$ cat config.mk
export PLATFORM = asap7
export DESIGN_NAME = uart_rx_byte
export DESIGN_NICKNAME = d
export VERILOG_FILES = /design/src/rtl/uart_rx_byte.sv
export SDC_FILE = /design/constraint.sdc
export NUM_CORES = 1
export LEC_CHECK = 0
export ABC_AREA = 1
export BUFFER_PORTS_ARGS = -buffer_cell BUFx4_ASAP7_75t_R
export CAP_MARGIN = 30
export CORE_MARGIN = 2
export CORE_UTILIZATION = 40
export CORNER = TC
export DETAILED_ROUTE_END_ITERATION = 12
export MAX_ROUTING_LAYER = M5
export PLACE_DENSITY = 0.56
export SYNTH_ARGS = -nofsm -noshare
export SYNTH_HDL_FRONTEND = slang
export SYNTH_SLANG_ARGS = --single-unit
$ cat constraint.sdc
# times in ps, capacitances in fF
create_clock -name clk -period 295 [get_ports clk]
set_clock_uncertainty 10 [all_clocks]
set_input_delay 29.5 -clock clk [delete_from_list [all_inputs] [get_ports clk]]
set_output_delay 29.5 -clock clk [all_outputs]
set_load 2 [all_outputs]
$ cat src/rtl/uart_rx_byte.sv
// uart_rx_byte: 8N1 UART receiver, LSB first.
// Turns the raw serial line into whole bytes with a one-cycle valid strobe,
// flags framing errors and reports when a frame is in progress.
module uart_rx_byte #(
  parameter int CLKS_PER_BIT = 10417
) (
  input  logic       clk,
  input  logic       rst_n,
  input  logic       uart_in,
  output logic [7:0] rx_data,
  output logic       rx_valid,
  output logic       frame_err,
  output logic       busy
);

  localparam int CNT_W = (CLKS_PER_BIT > 1) ? $clog2(CLKS_PER_BIT) : 1;
  localparam logic [CNT_W-1:0] FULL_LAST = CNT_W'(CLKS_PER_BIT - 1);
  localparam logic [CNT_W-1:0] HALF_LAST = CNT_W'(CLKS_PER_BIT / 2 - 1);

  typedef enum logic [2:0] {
    S_IDLE  = 3'd0,
    S_START = 3'd1,
    S_DATA  = 3'd2,
    S_STOP  = 3'd3,
    S_BREAK = 3'd4
  } state_t;

  state_t           state_q, state_d;
  logic             sync1_q, sync2_q;
  logic             rx_s;
  logic [CNT_W-1:0] cnt_q, cnt_d;
  logic [2:0]       bitidx_q, bitidx_d;
  logic [7:0]       shift_q, shift_d;
  logic [7:0]       rx_data_q, rx_data_d;
  logic             rx_valid_q, rx_valid_d;
  logic             frame_err_q, frame_err_d;
  logic             busy_q, busy_d;

  // Only the second synchroniser stage may feed the receive logic.
  assign rx_s = sync2_q;

  // Next-state and next-output computation for the receive state machine.
  always_comb begin
    state_d     = state_q;
    cnt_d       = cnt_q;
    bitidx_d    = bitidx_q;
    shift_d     = shift_q;
    rx_data_d   = rx_data_q;
    rx_valid_d  = 1'b0;
    frame_err_d = 1'b0;

    case (state_q)
      S_IDLE: begin
        if (rx_s == 1'b0) begin
          state_d = S_START;
          cnt_d   = '0;
        end else begin
          cnt_d   = '0;
        end
      end

      S_START: begin
        if (cnt_q == HALF_LAST) begin
          cnt_d    = '0;
          bitidx_d = 3'd0;
          if (rx_s == 1'b0) begin
            state_d = S_DATA;
          end else begin
            // Line went back high before mid start bit: treat as a glitch.
            state_d = S_IDLE;
          end
        end else begin
          cnt_d = cnt_q + CNT_W'(1);
        end
      end

      S_DATA: begin
        if (cnt_q == FULL_LAST) begin
          cnt_d   = '0;
          // Right shift so the first received bit ends up in bit 0.
          shift_d = {rx_s, shift_q[7:1]};
          if (bitidx_q == 3'd7) begin
            state_d = S_STOP;
          end else begin
            bitidx_d = bitidx_q + 3'd1;
          end
        end else begin
          cnt_d = cnt_q + CNT_W'(1);
        end
      end

      S_STOP: begin
        if (cnt_q == FULL_LAST) begin
          cnt_d = '0;
          if (rx_s == 1'b1) begin
            rx_data_d  = shift_q;
            rx_valid_d = 1'b1;
            // Returning to IDLE at mid stop bit leaves half a bit to catch
            // a back-to-back start edge.
            state_d    = S_IDLE;
          end else begin
            frame_err_d = 1'b1;
            state_d     = S_BREAK;
          end
        end else begin
          cnt_d = cnt_q + CNT_W'(1);
        end
      end

      S_BREAK: begin
        // Wait out a held-low line so it reports only one framing error.
        cnt_d = '0;
        if (rx_s == 1'b1) begin
          state_d = S_IDLE;
        end else begin
          state_d = S_BREAK;
        end
      end

      default: begin
        state_d = S_IDLE;
        cnt_d   = '0;
      end
    endcase

    busy_d = (state_d != S_IDLE);
  end

  // All state, synchroniser and registered outputs.
  always_ff @(posedge clk or negedge rst_n) begin
    if (!rst_n) begin
      sync1_q     <= 1'b1;
      sync2_q     <= 1'b1;
      state_q     <= S_IDLE;
      cnt_q       <= '0;
      bitidx_q    <= 3'd0;
      shift_q     <= 8'h00;
      rx_data_q   <= 8'h00;
      rx_valid_q  <= 1'b0;
      frame_err_q <= 1'b0;
      busy_q      <= 1'b0;
    end else begin
      sync1_q     <= uart_in;
      sync2_q     <= sync1_q;
      state_q     <= state_d;
      cnt_q       <= cnt_d;
      bitidx_q    <= bitidx_d;
      shift_q     <= shift_d;
      rx_data_q   <= rx_data_d;
      rx_valid_q  <= rx_valid_d;
      frame_err_q <= frame_err_d;
      busy_q      <= busy_d;
    end
  end

  assign rx_data   = rx_data_q;
  assign rx_valid  = rx_valid_q;
  assign frame_err = frame_err_q;
  assign busy      = busy_q;

endmodule

==> qor.csv, run 1 <==
stage;metric;value;unit
cts;clock-sinks;41;
cts;cts.htree.levels;2;
cts;clockRootBuffer;BUFx2;
cts;cts_made_buffers;5;
critical_path;path_max_fanout;5;
floorplan;num_rows;34;
grt;grt_pass1_vias;2081;
sta;hold_viol;0;
synth;synthCells;255;
sta;relSlewSlack;47.20;%
hold_path;holdCritPathClass;in -> reg;
sta;finalSetupViolations;0;
final_layout;post-route-util;52.05;%
route;vias;2241;
floorplan;start_util;41.65;%
final_layout;nets;355;
sta;min_period;284.6;ps
critical_path;crit_required;326;ps
synth;yosysWarnings;1;
sta;whs;14.99;ps
sta;finalSetupTns;0;ps
critical_path;path_class;reg -> reg;
placement;gp_congestion;0.5926;
route;ant_nets;0;
cts;clk_pin_slew;40;ps
sta;max_clock_freq;3.513;GHz
power_and_ir_drop;powerDensity;4601;nW/µm²
grt;grt_pass1_wl;974;µm
final_layout;layout_common_cells;INVx1 (42), NAND2x1 (42), DFFASRHQNx1 (41), TIEHIx1 (41);
floorplan;dieHeight;13.48;µm
sta;worstMarginPinSlew;168.9;ps
floorplan;core;86.26;µm²
grt;gr-usage-all-layers;5.381;%
cts;cts_tree;done;
synth;synth_seq_cells;41;
floorplan;ioPinCount;14;
route;wl_per_cell;1.387;µm
final_layout;design_area;44.89;µm²
power_and_ir_drop;cellLeakagePower;39.96;nW
synth;synth_cell_types;25;
route;drc;0;
placement;place_area;42.38;µm²
floorplan;die-width;13.48;µm
floorplan;dieArea;181.6;µm²
synth;yosysSeqAreaShare;43.26;%
placement;port_buffers;13;
sta;rsz0062_at_grt;false;
flow_run;cap_violations;0;
sta;slew_violations;0;
critical_path;crit_arrival;316;ps
final_layout;synthToLayoutAreaGrowth;24.96;%
final_layout;drive_gt1_share;29.75;%
cts;clock_latency;56;ps
route;drtIter0Drc;64;
sta;min_period_over_period;96.49;%
synth;synth_area;35.93;µm²
grt;grt_max_degree;40;
route;drt-vias-per-instance;5.323;
cts;clock_path_buffers;2;
power_and_ir_drop;ir_drop;1.499;mV
outcome;status;complete, no violations;
final_layout;finalNonFillerCells;421;
synth;syn_area_per_cell;0.1409;µm²
placement;hpwl;439.5;µm
cts;cts_resized;0;
grt;gr-total-overflow;0;
placement;place_inst;394;
route;wl;584;µm
critical_path;worstSetupEndpointType;flop;
route;drt_pass1_iterations;2;
critical_path;startpoint_type;flop;
final_layout;num_antenna_cells;0;
[registers in the layout (all words and copies together) (netlist names)]
register   flops
shift_q        8
rx_valid       1
busy           1
rx_s           1
cnt_q         14
frame_err      1
bitidx_q       3
sync1_q        1
state_q        3
rx_data        8
[cells by family (layout without fill, tap and decap cells)]
group | count (synthesis) | in the layout | synth area share, %
xor+xnor | 2 | 2 | 0.8929
compound gates | 35 | 35 | 10.43
simple gates | 126 | 126 | 37.82
buf+inv | 50 | 108 | 7.468
flops | 41 | 41 | 43.26
other cells | 1 | 41 | 0.1218
[area by class of cell]
| class | instances | area [µm²] |
|---|---|---|
| clock buffers | 7 | 0.7436 |
| multi-input cells | 163 | 17.66 |
| repair buffers | 53 | 4.826 |
| well taps | 68 | 1.983 |
| clock inverters | 1 | 0.1021 |
| fillers | 467 | 41.36 |
| flip-flops and latches | 41 | 15.54 |
| inverters | 47 | 2.245 |
| tie cells | 41 | 1.793 |
[power by group]
part / switching [mW] / internal (mW) / leakage, nW
clock network: 0.0564 / 0.0450 / 1.01
logic: 0.00803 / 0.00212 / 32.8
registers: 0.000310 / 0.0947 / 6.10
total: 0.0647 / 0.142 / 40.0
[synthesized netlist by cell type]
master | instances | area share (%)
AO21x1 | 9 | 2.2
NAND2x1 | 42 | 10
NOR2x2 | 7 | 2.8
OR3x1 | 1 | 0.24
TIEHIx1 | 1 | 0.12
INVx6 | 2 | 0.65
AND3x1 | 7 | 1.7
NOR2x1 | 30 | 7.3
AO21x2 | 3 | 0.85
OR2x2 | 1 | 0.24
XOR2x2 | 2 | 0.89
NAND3x1 | 8 | 3.6
AND2x2 | 9 | 2.2
OA21x2 | 2 | 0.57
AND3x4 | 6 | 3.4
INVx1 | 42 | 5.1
OAI21x1 | 18 | 5.8
AOI21x1 | 3 | 0.97
OR4x1 | 4 | 1.1
NAND2x2 | 8 | 3.2
DFFASRHQNx1 | 41 | 43
NAND3x2 | 1 | 0.81
NOR3x1 | 2 | 0.89
BUFx6f | 3 | 1.2
INVx2 | 3 | 0.49
[timing repair]
action | 4_1_cts | 5_1_grt
endpoints found under the hold margin | 42 | 0
pin swaps | 1 | 4
setup buffers | 7 | 4
hold buffers | 8 | 0
endpoints found under the setup margin | 7 | 11
[through the flow]
| stage | power, mW | setup slack, ps |
|---|---|---|
| finish | 0.2066 | 10.36 |
| global route | 0.2152 | 0.2170 |
| CTS | 0.2093 | 3.389 |
| detailed placement | 0.1071 | 2.904 |
| global placement | 0.1071 | 1.531 |
| floorplan | 0.1031 | 5.833 |
[layer usage]
layer | vias to the layer above | share of wire [%] | wire, µm | global-route usage [%]
M3 | 64 | 51 | 295 | 8.332
M2 | 1232 | 42 | 248 | 9.564
M1 | 933 | - | - | -
M4 | 12 | 4.6 | 27 | 1.114
M7 | - | 0 | 0 | -
M6 | 0 | 0 | 0 | -
M5 | 0 | 2.1 | 12 | 1.051
[final timing paths]
kind,startpoint,endpoint,slack [ps],cells past startpoint
max in group asynchronous,rst_n,state_q[1],178,5
worst min-delay path,uart_in,sync1_q,15,4
min in group asynchronous,rst_n,sync1_q,20,5
worst max register to register,cnt_q[0],cnt_q[8],10,8
worst max-delay path,cnt_q[0],cnt_q[8],10,8
worst min register to register,sync1_q,rx_s,35,1
[critical path: stages, from the launching register on]
cell and delay, ps:
DFFASRHQNx1 80, NOR2x2 25, INVx1 19, NOR2x1 18, NAND2x1 15, OAI21x1 23
NAND2x2 25, BUFx3 28, AND3x4 26
Note: power is estimated with default switching activity, not from simulation.
==> inputs of run 2 (changes only) <==
- PLACE_DENSITY: 0.56 -> 0.61
==> run 2 against run 1 <==
Compared with the run above:
- total power shrank 9.4%
- fmax grew 1.0%
- cell count shrank 1.7%
- count of clock-buffer cells in the layout shrank 2
- first-iteration DRC count shrank 6.3%
- clock power shrank 19%
- wire length shrank 5.3%
- utilization shrank 0.90 points
- setup slack gained 2.9 ps
- sequential cell count is the same
- critical endpoint is now bitidx_q[1]
- largest power group is now registers
==> qor.csv, run 2 (same netlist as run 1, synthesis figures left out) <==
stage;metric;value;unit
grt;busiest_layer;M2;
critical_path;reg2reg_to;bitidx_q[1];
critical_path;startpoint_type;flop;
route;wl_per_cell;1.336;µm
sta;rsz0062_at_grt;true;
route;vias;2156;
route;drtIter0Drc;60;
cts;cts.htree.levels;2;
floorplan;die-width;13.48;µm
sta;setup_ws;13.28;ps
grt;grt_pass1_wl;944;µm
floorplan;core;86.26;µm²
floorplan;start_util;41.65;%
route;drc;0;
power_and_ir_drop;powerDensity;4242;nW/µm²
critical_path;path_class;reg -> reg;
sta;relSlewSlack;44.36;%
cts;clock-sinks;41;
cts;clk_pin_slew;41;ps
critical_path;reg2reg_depth;9;
hold_path;holdCritPathClass;in -> reg;
sta;min_period_over_period;95.50;%
grt;gr-usage-all-layers;5.154;%
hold_path;min_to;sync1_q;
hold_path;hold-path-cell-count;4;
critical_path;r2r_start;cnt_q[5];
critical_path;crit_required;323;ps
final_layout;drive_gt1_share;28.32;%
final_layout;nets;348;
route;wl;553;µm
route;wl_m2;240;µm
flow_run;cap_violations;0;
cts;cts_made_buffers;5;
placement;place_ws;-3.339;ps
hold_path;min_from;uart_in;
critical_path;crit_arrival;310;ps
outcome;status;complete, no violations;
power_and_ir_drop;cellLeakagePower;38.36;nW
route;drt_pass1_iterations;2;
final_layout;regMostFlops;cnt_q;
route;dr_wl_m4;27;µm
final_layout;synthToLayoutAreaGrowth;22.81;%
sta;slew_violations;0;
grt;gr-total-overflow;0;
route;ant_nets;0;
cts;clockRootBuffer;BUFx2;
critical_path;path_max_fanout;4;
placement;gp_congestion;0.6011;
sta;hold_viol;0;
floorplan;num_rows;34;
placement;hpwl;425.5;µm
critical_path;worstSetupEndpointType;flop;
sta;finalSetupTns;0;ps
sta;min_period;281.7;ps
route;dr_wl_m3;272;µm
sta;finalSetupViolations;0;
final_layout;num_antenna_cells;0;
floorplan;dieHeight;13.48;µm
grt;globalRoutem2Util;9.010;%
route;drt-vias-per-instance;5.208;
sta;whs;14.57;ps
final_layout;largest_reg_flops;14;
sta;max_clock_freq;3.550;GHz
cts;clock_path_buffers;2;
floorplan;dieArea;181.6;µm²
critical_path;reg2reg_slack;13;ps
cts;cts_tree;done;
sta;worstMarginPinSlew;178.0;ps
final_layout;layout_common_cells;INVx1 (42), NAND2x1 (42), DFFASRHQNx1 (41), TIEHIx1 (41), NOR2x1 (30);
cts;clock_latency;56;ps
floorplan;ioPinCount;14;
placement;port_buffers;13;
power_and_ir_drop;ir_drop;1.970;mV
grt;grt_max_degree;40;
cts;cts_resized;0;
grt;use_m4;1.245;%
grt;use_m3;7.981;%
grt;grt_pass1_vias;2086;
run 2: changes by cell type in the layout (fill, tap and decap cells not counted):
cell	delta
BUFx6f	+1
BUFx10	-1
INVx3	+1
INVx4	+1
BUFx3	-8
BUFx8	-1
run 2: worst max-delay path by stage:
| stage | start | endpoint | slack (ps) | cells after the start |
|---|---|---|---|---|
| final | cnt_q[5] | bitidx_q[1] | 13 | 9 |
| after global routing | cnt_q[0] | cnt_q[13] | -0.3 | 8 |
| after CTS | cnt_q[5] | bitidx_q[0] | 10 | 9 |
| after detailed placement | cnt_q[0] | cnt_q[11] | -3 | 7 |
| after global placement | cnt_q[0] | cnt_q[11] | 1 | 7 |
| after floorplan | cnt_q[7] | rx_data[6] | 6 | 9 |
run 2: through the flow:
| stage | cells | utilization, % | instance area [µm²] | power, mW |
|---|---|---|---|---|
| after global placement | 390 | 48.80 | 42.09 | 0.1070 |
| after global routing | 414 | 51.15 | 44.12 | 0.1960 |
| after CTS | 413 | 51.05 | 44.03 | 0.1898 |
| after floorplan | 295 | - | 37.67 | 0.1031 |
| final | 414 | 51.15 | 44.12 | 0.1872 |
| after detailed placement | 390 | 48.80 | 42.09 | 0.1071 |
run 2: routing by layer:
layer	part of all wire, %	vias up
M7	0	-
M6	0	0
M5	2.2	0
M4	4.9	14
M3	49	55
M2	43	1168
M1	-	919
run 2: where the power goes:
group / switching (mW) / internal [mW]
combinational: 0.00802 / 0.00212
sequential: 0.000307 / 0.0947
clock: 0.0593 / 0.0227
run 2: final cells by class:
| type | instances | area, µm² |
|---|---|---|
| tie cells | 41 | 1.793 |
| multi-input cells | 163 | 17.66 |
| inverters | 47 | 2.245 |
| clock buffers | 5 | 0.3645 |
| repair buffers | 46 | 4.272 |
| clock inverters | 3 | 0.2624 |
| fillers | 486 | 42.14 |
| flip-flops and latches | 41 | 15.54 |
| well taps | 68 | 1.983 |
run 2: timing repair:
action                                  in CTS  in global routing
cloned                                       0                  0
hold buffers                                 8                  0
endpoints found under the hold margin       42                  0
setup buffers                                7                  1
endpoints found under the setup margin       3                  3
pin swaps                                    2                  0
run 2: critical path, stage by stage, from the launching register on:
cell and delay [ps]:
DFFASRHQNx1 79, NOR2x2 21, INVx2 16, NOR3x1 19, NAND2x2 17, BUFx3 26
OAI21x1 18, BUFx3 27, NAND3x1 12, NAND2x1 15
==> inputs of run 3 (changes only) <==
- PLACE_DENSITY: 0.61 -> 0.57
==> run 3 against run 2 <==
Compared with the run above:
- die area did not move
- wire length is 5.2% higher
- setup slack gained 1.1 ps
- register-to-register slack barely moved
- highest routed layer unchanged
==> qor.csv, run 3 (same netlist as run 1, synthesis figures left out) <==
stage;metric;value;unit
placement;port_buffers;13;
cts;cts_resized;0;
sta;slew_violations;0;
route;ant_nets;0;
route;dr_wl_m3;303;µm
grt;grt_max_degree;40;
power_and_ir_drop;ir_drop;2.373;mV
route;drc;0;
sta;finalSetupViolations;0;
placement;place_inst;396;
critical_path;worstSetupEndpointType;flop;
sta;max_clock_freq;3.563;GHz
final_layout;fillers;471;
floorplan;core;86.26;µm²
power_and_ir_drop;powerDensity;4700;nW/µm²
critical_path;cpLargestDelayFamily;simple AND/OR/NAND/NOR gates;
final_layout;drive_gt1_share;29.94;%
critical_path;crit_required;325;ps
sta;worstMarginPinSlew;182.1;ps
cts;cts_made_buffers;5;
final_layout;num_antenna_cells;0;
final_layout;post-route-util;52.30;%
critical_path;startpoint_type;flop;
sta;relSlewSlack;43.08;%
critical_path;cp_slowest_cell;DFFASRHQNx1;
cts;cts.htree.levels;2;
floorplan;dieHeight;13.48;µm
critical_path;crit_top_cell;NAND2x2;
outcome;status;complete, no violations;
placement;place_area;42.68;µm²
grt;gr-usage-all-layers;5.372;%
cts;cts_tree;done;
sta;min_period;280.7;ps
final_layout;layout_common_cells;INVx1 (42), NAND2x1 (42), DFFASRHQNx1 (41), TIEHIx1 (41);
power_and_ir_drop;cellLeakagePower;40.48;nW
sta;hold_viol;0;
critical_path;path_max_fanout;6;
flow_run;cap_violations;0;
route;top_layer;M5;
route;vias;2280;
cts;clockRootBuffer;BUFx2;
critical_path;path_class;reg -> reg;
final_layout;regMostFlops;cnt_q;
route;wl_m2;237;µm
floorplan;ioPinCount;14;
final_layout;finalNonFillerCells;422;
critical_path;max_stage_delay;80;ps
sta;min_period_over_period;95.14;%
final_layout;nets;356;
critical_path;reg2reg_slack;14;ps
floorplan;start_util;41.65;%
cts;clk_pin_slew;38;ps
cts;clock-sinks;41;
hold_path;holdCritPathClass;in -> reg;
placement;hpwl;446.4;µm
cts;clock_path_buffers;2;
route;drt-vias-per-instance;5.403;
critical_path;cp_cell_sequence;NAND2x1 > NOR3x1 > NAND2x2 > NAND2x2 > NAND2x2 > BUFx3 > AND3x4;
floorplan;num_rows;34;
sta;rsz0062_at_grt;false;
critical_path;crit_arrival;310;ps
route;wl;582;µm
floorplan;die-width;13.48;µm
grt;grt_pass1_vias;2133;
critical_path;worst-path-buf-inv;1;
sta;finalSetupTns;0;ps
final_layout;design_area;45.11;µm²
route;wl_per_cell;1.379;µm
floorplan;dieArea;181.6;µm²
route;drtIter0Drc;21;
grt;grt_pass1_wl;982;µm
grt;gr-total-overflow;0;
placement;gp_congestion;0.5929;
route;drt_pass1_iterations;2;
final_layout;synthToLayoutAreaGrowth;25.57;%
cts;clock_latency;55;ps
route;dr_wl_m4;30;µm
final_layout;largest_reg_flops;14;
==> run 3: cell types whose count changed in the layout (fill, tap and decap cells not counted) <==
cell and delta:
BUFx8 +2, INVx3 -1, BUFx10 +1, INVx5 -1, BUFx3 +8, INVx4 -1
==> run 3: cell type report <==
cell class | count | area (µm²) | share of cell area (%)
Timing Repair Buffer | 54 | 4.972 | 11.02
Tap cell | 68 | 1.983 | 4.396
Multi-Input combinational cell | 163 | 17.66 | 39.14
Clock buffer | 8 | 0.9185 | 2.036
Tie cell | 41 | 1.793 | 3.975
Inverter | 47 | 2.245 | 4.977
Sequential cell | 41 | 15.54 | 34.45
==> run 3: worst paths after layout <==
| kind | start | endpoint | cells after the start |
|---|---|---|---|
| worst max-delay path | cnt_q[0] | cnt_q[8] | 7 |
| worst min-delay path | uart_in | sync1_q | 4 |
| worst max register to register | cnt_q[0] | cnt_q[8] | 7 |
| worst min register to register | sync1_q | rx_s | 1 |
| max in group asynchronous | rst_n | cnt_q[5] | 6 |
| min in group asynchronous | rst_n | sync1_q | 5 |
==> run 3: tightest hold or removal path, stage by stage <==
cell and delay, ps:
BUFx2 15, BUFx2 17, BUFx4 24, BUFx2 18
==> run 3: through the flow <==
step	hold slack (ps)	worst slack [ps]	power (mW)
6_report	16.63	14.35	0.2120
5_1_grt	14.10	1.606	0.2189
4_1_cts	0.9385	2.490	0.2140
3_5_place_dp	32.18	4.779	0.1071
3_3_place_gp	32.15	12.30	0.1071
2_1_floorplan	-7.168	5.833	0.1031
==> run 3: what timing repair did <==
action,in CTS,in global routing
setup buffers,0,10
endpoints found under the setup margin,0,15
endpoints found under the hold margin,42,2
hold buffers,7,1
==> run 3: where the power goes <==
| part | internal, mW | leakage [nW] | switching [mW] |
|---|---|---|---|
| registers | 0.0948 | 6.10 | 0.000315 |
| clock network | 0.0540 | 1.13 | 0.0526 |
| logic | 0.00212 | 33.3 | 0.00806 |
==> run 3: metal layers <==
metal / vias up / track usage, %
M7: - / -
M6: 0 / -
M5: 0 / 0.9618
M4: 13 / 1.311
M3: 66 / 8.649
M2: 1266 / 9.048
M1: 935 / -
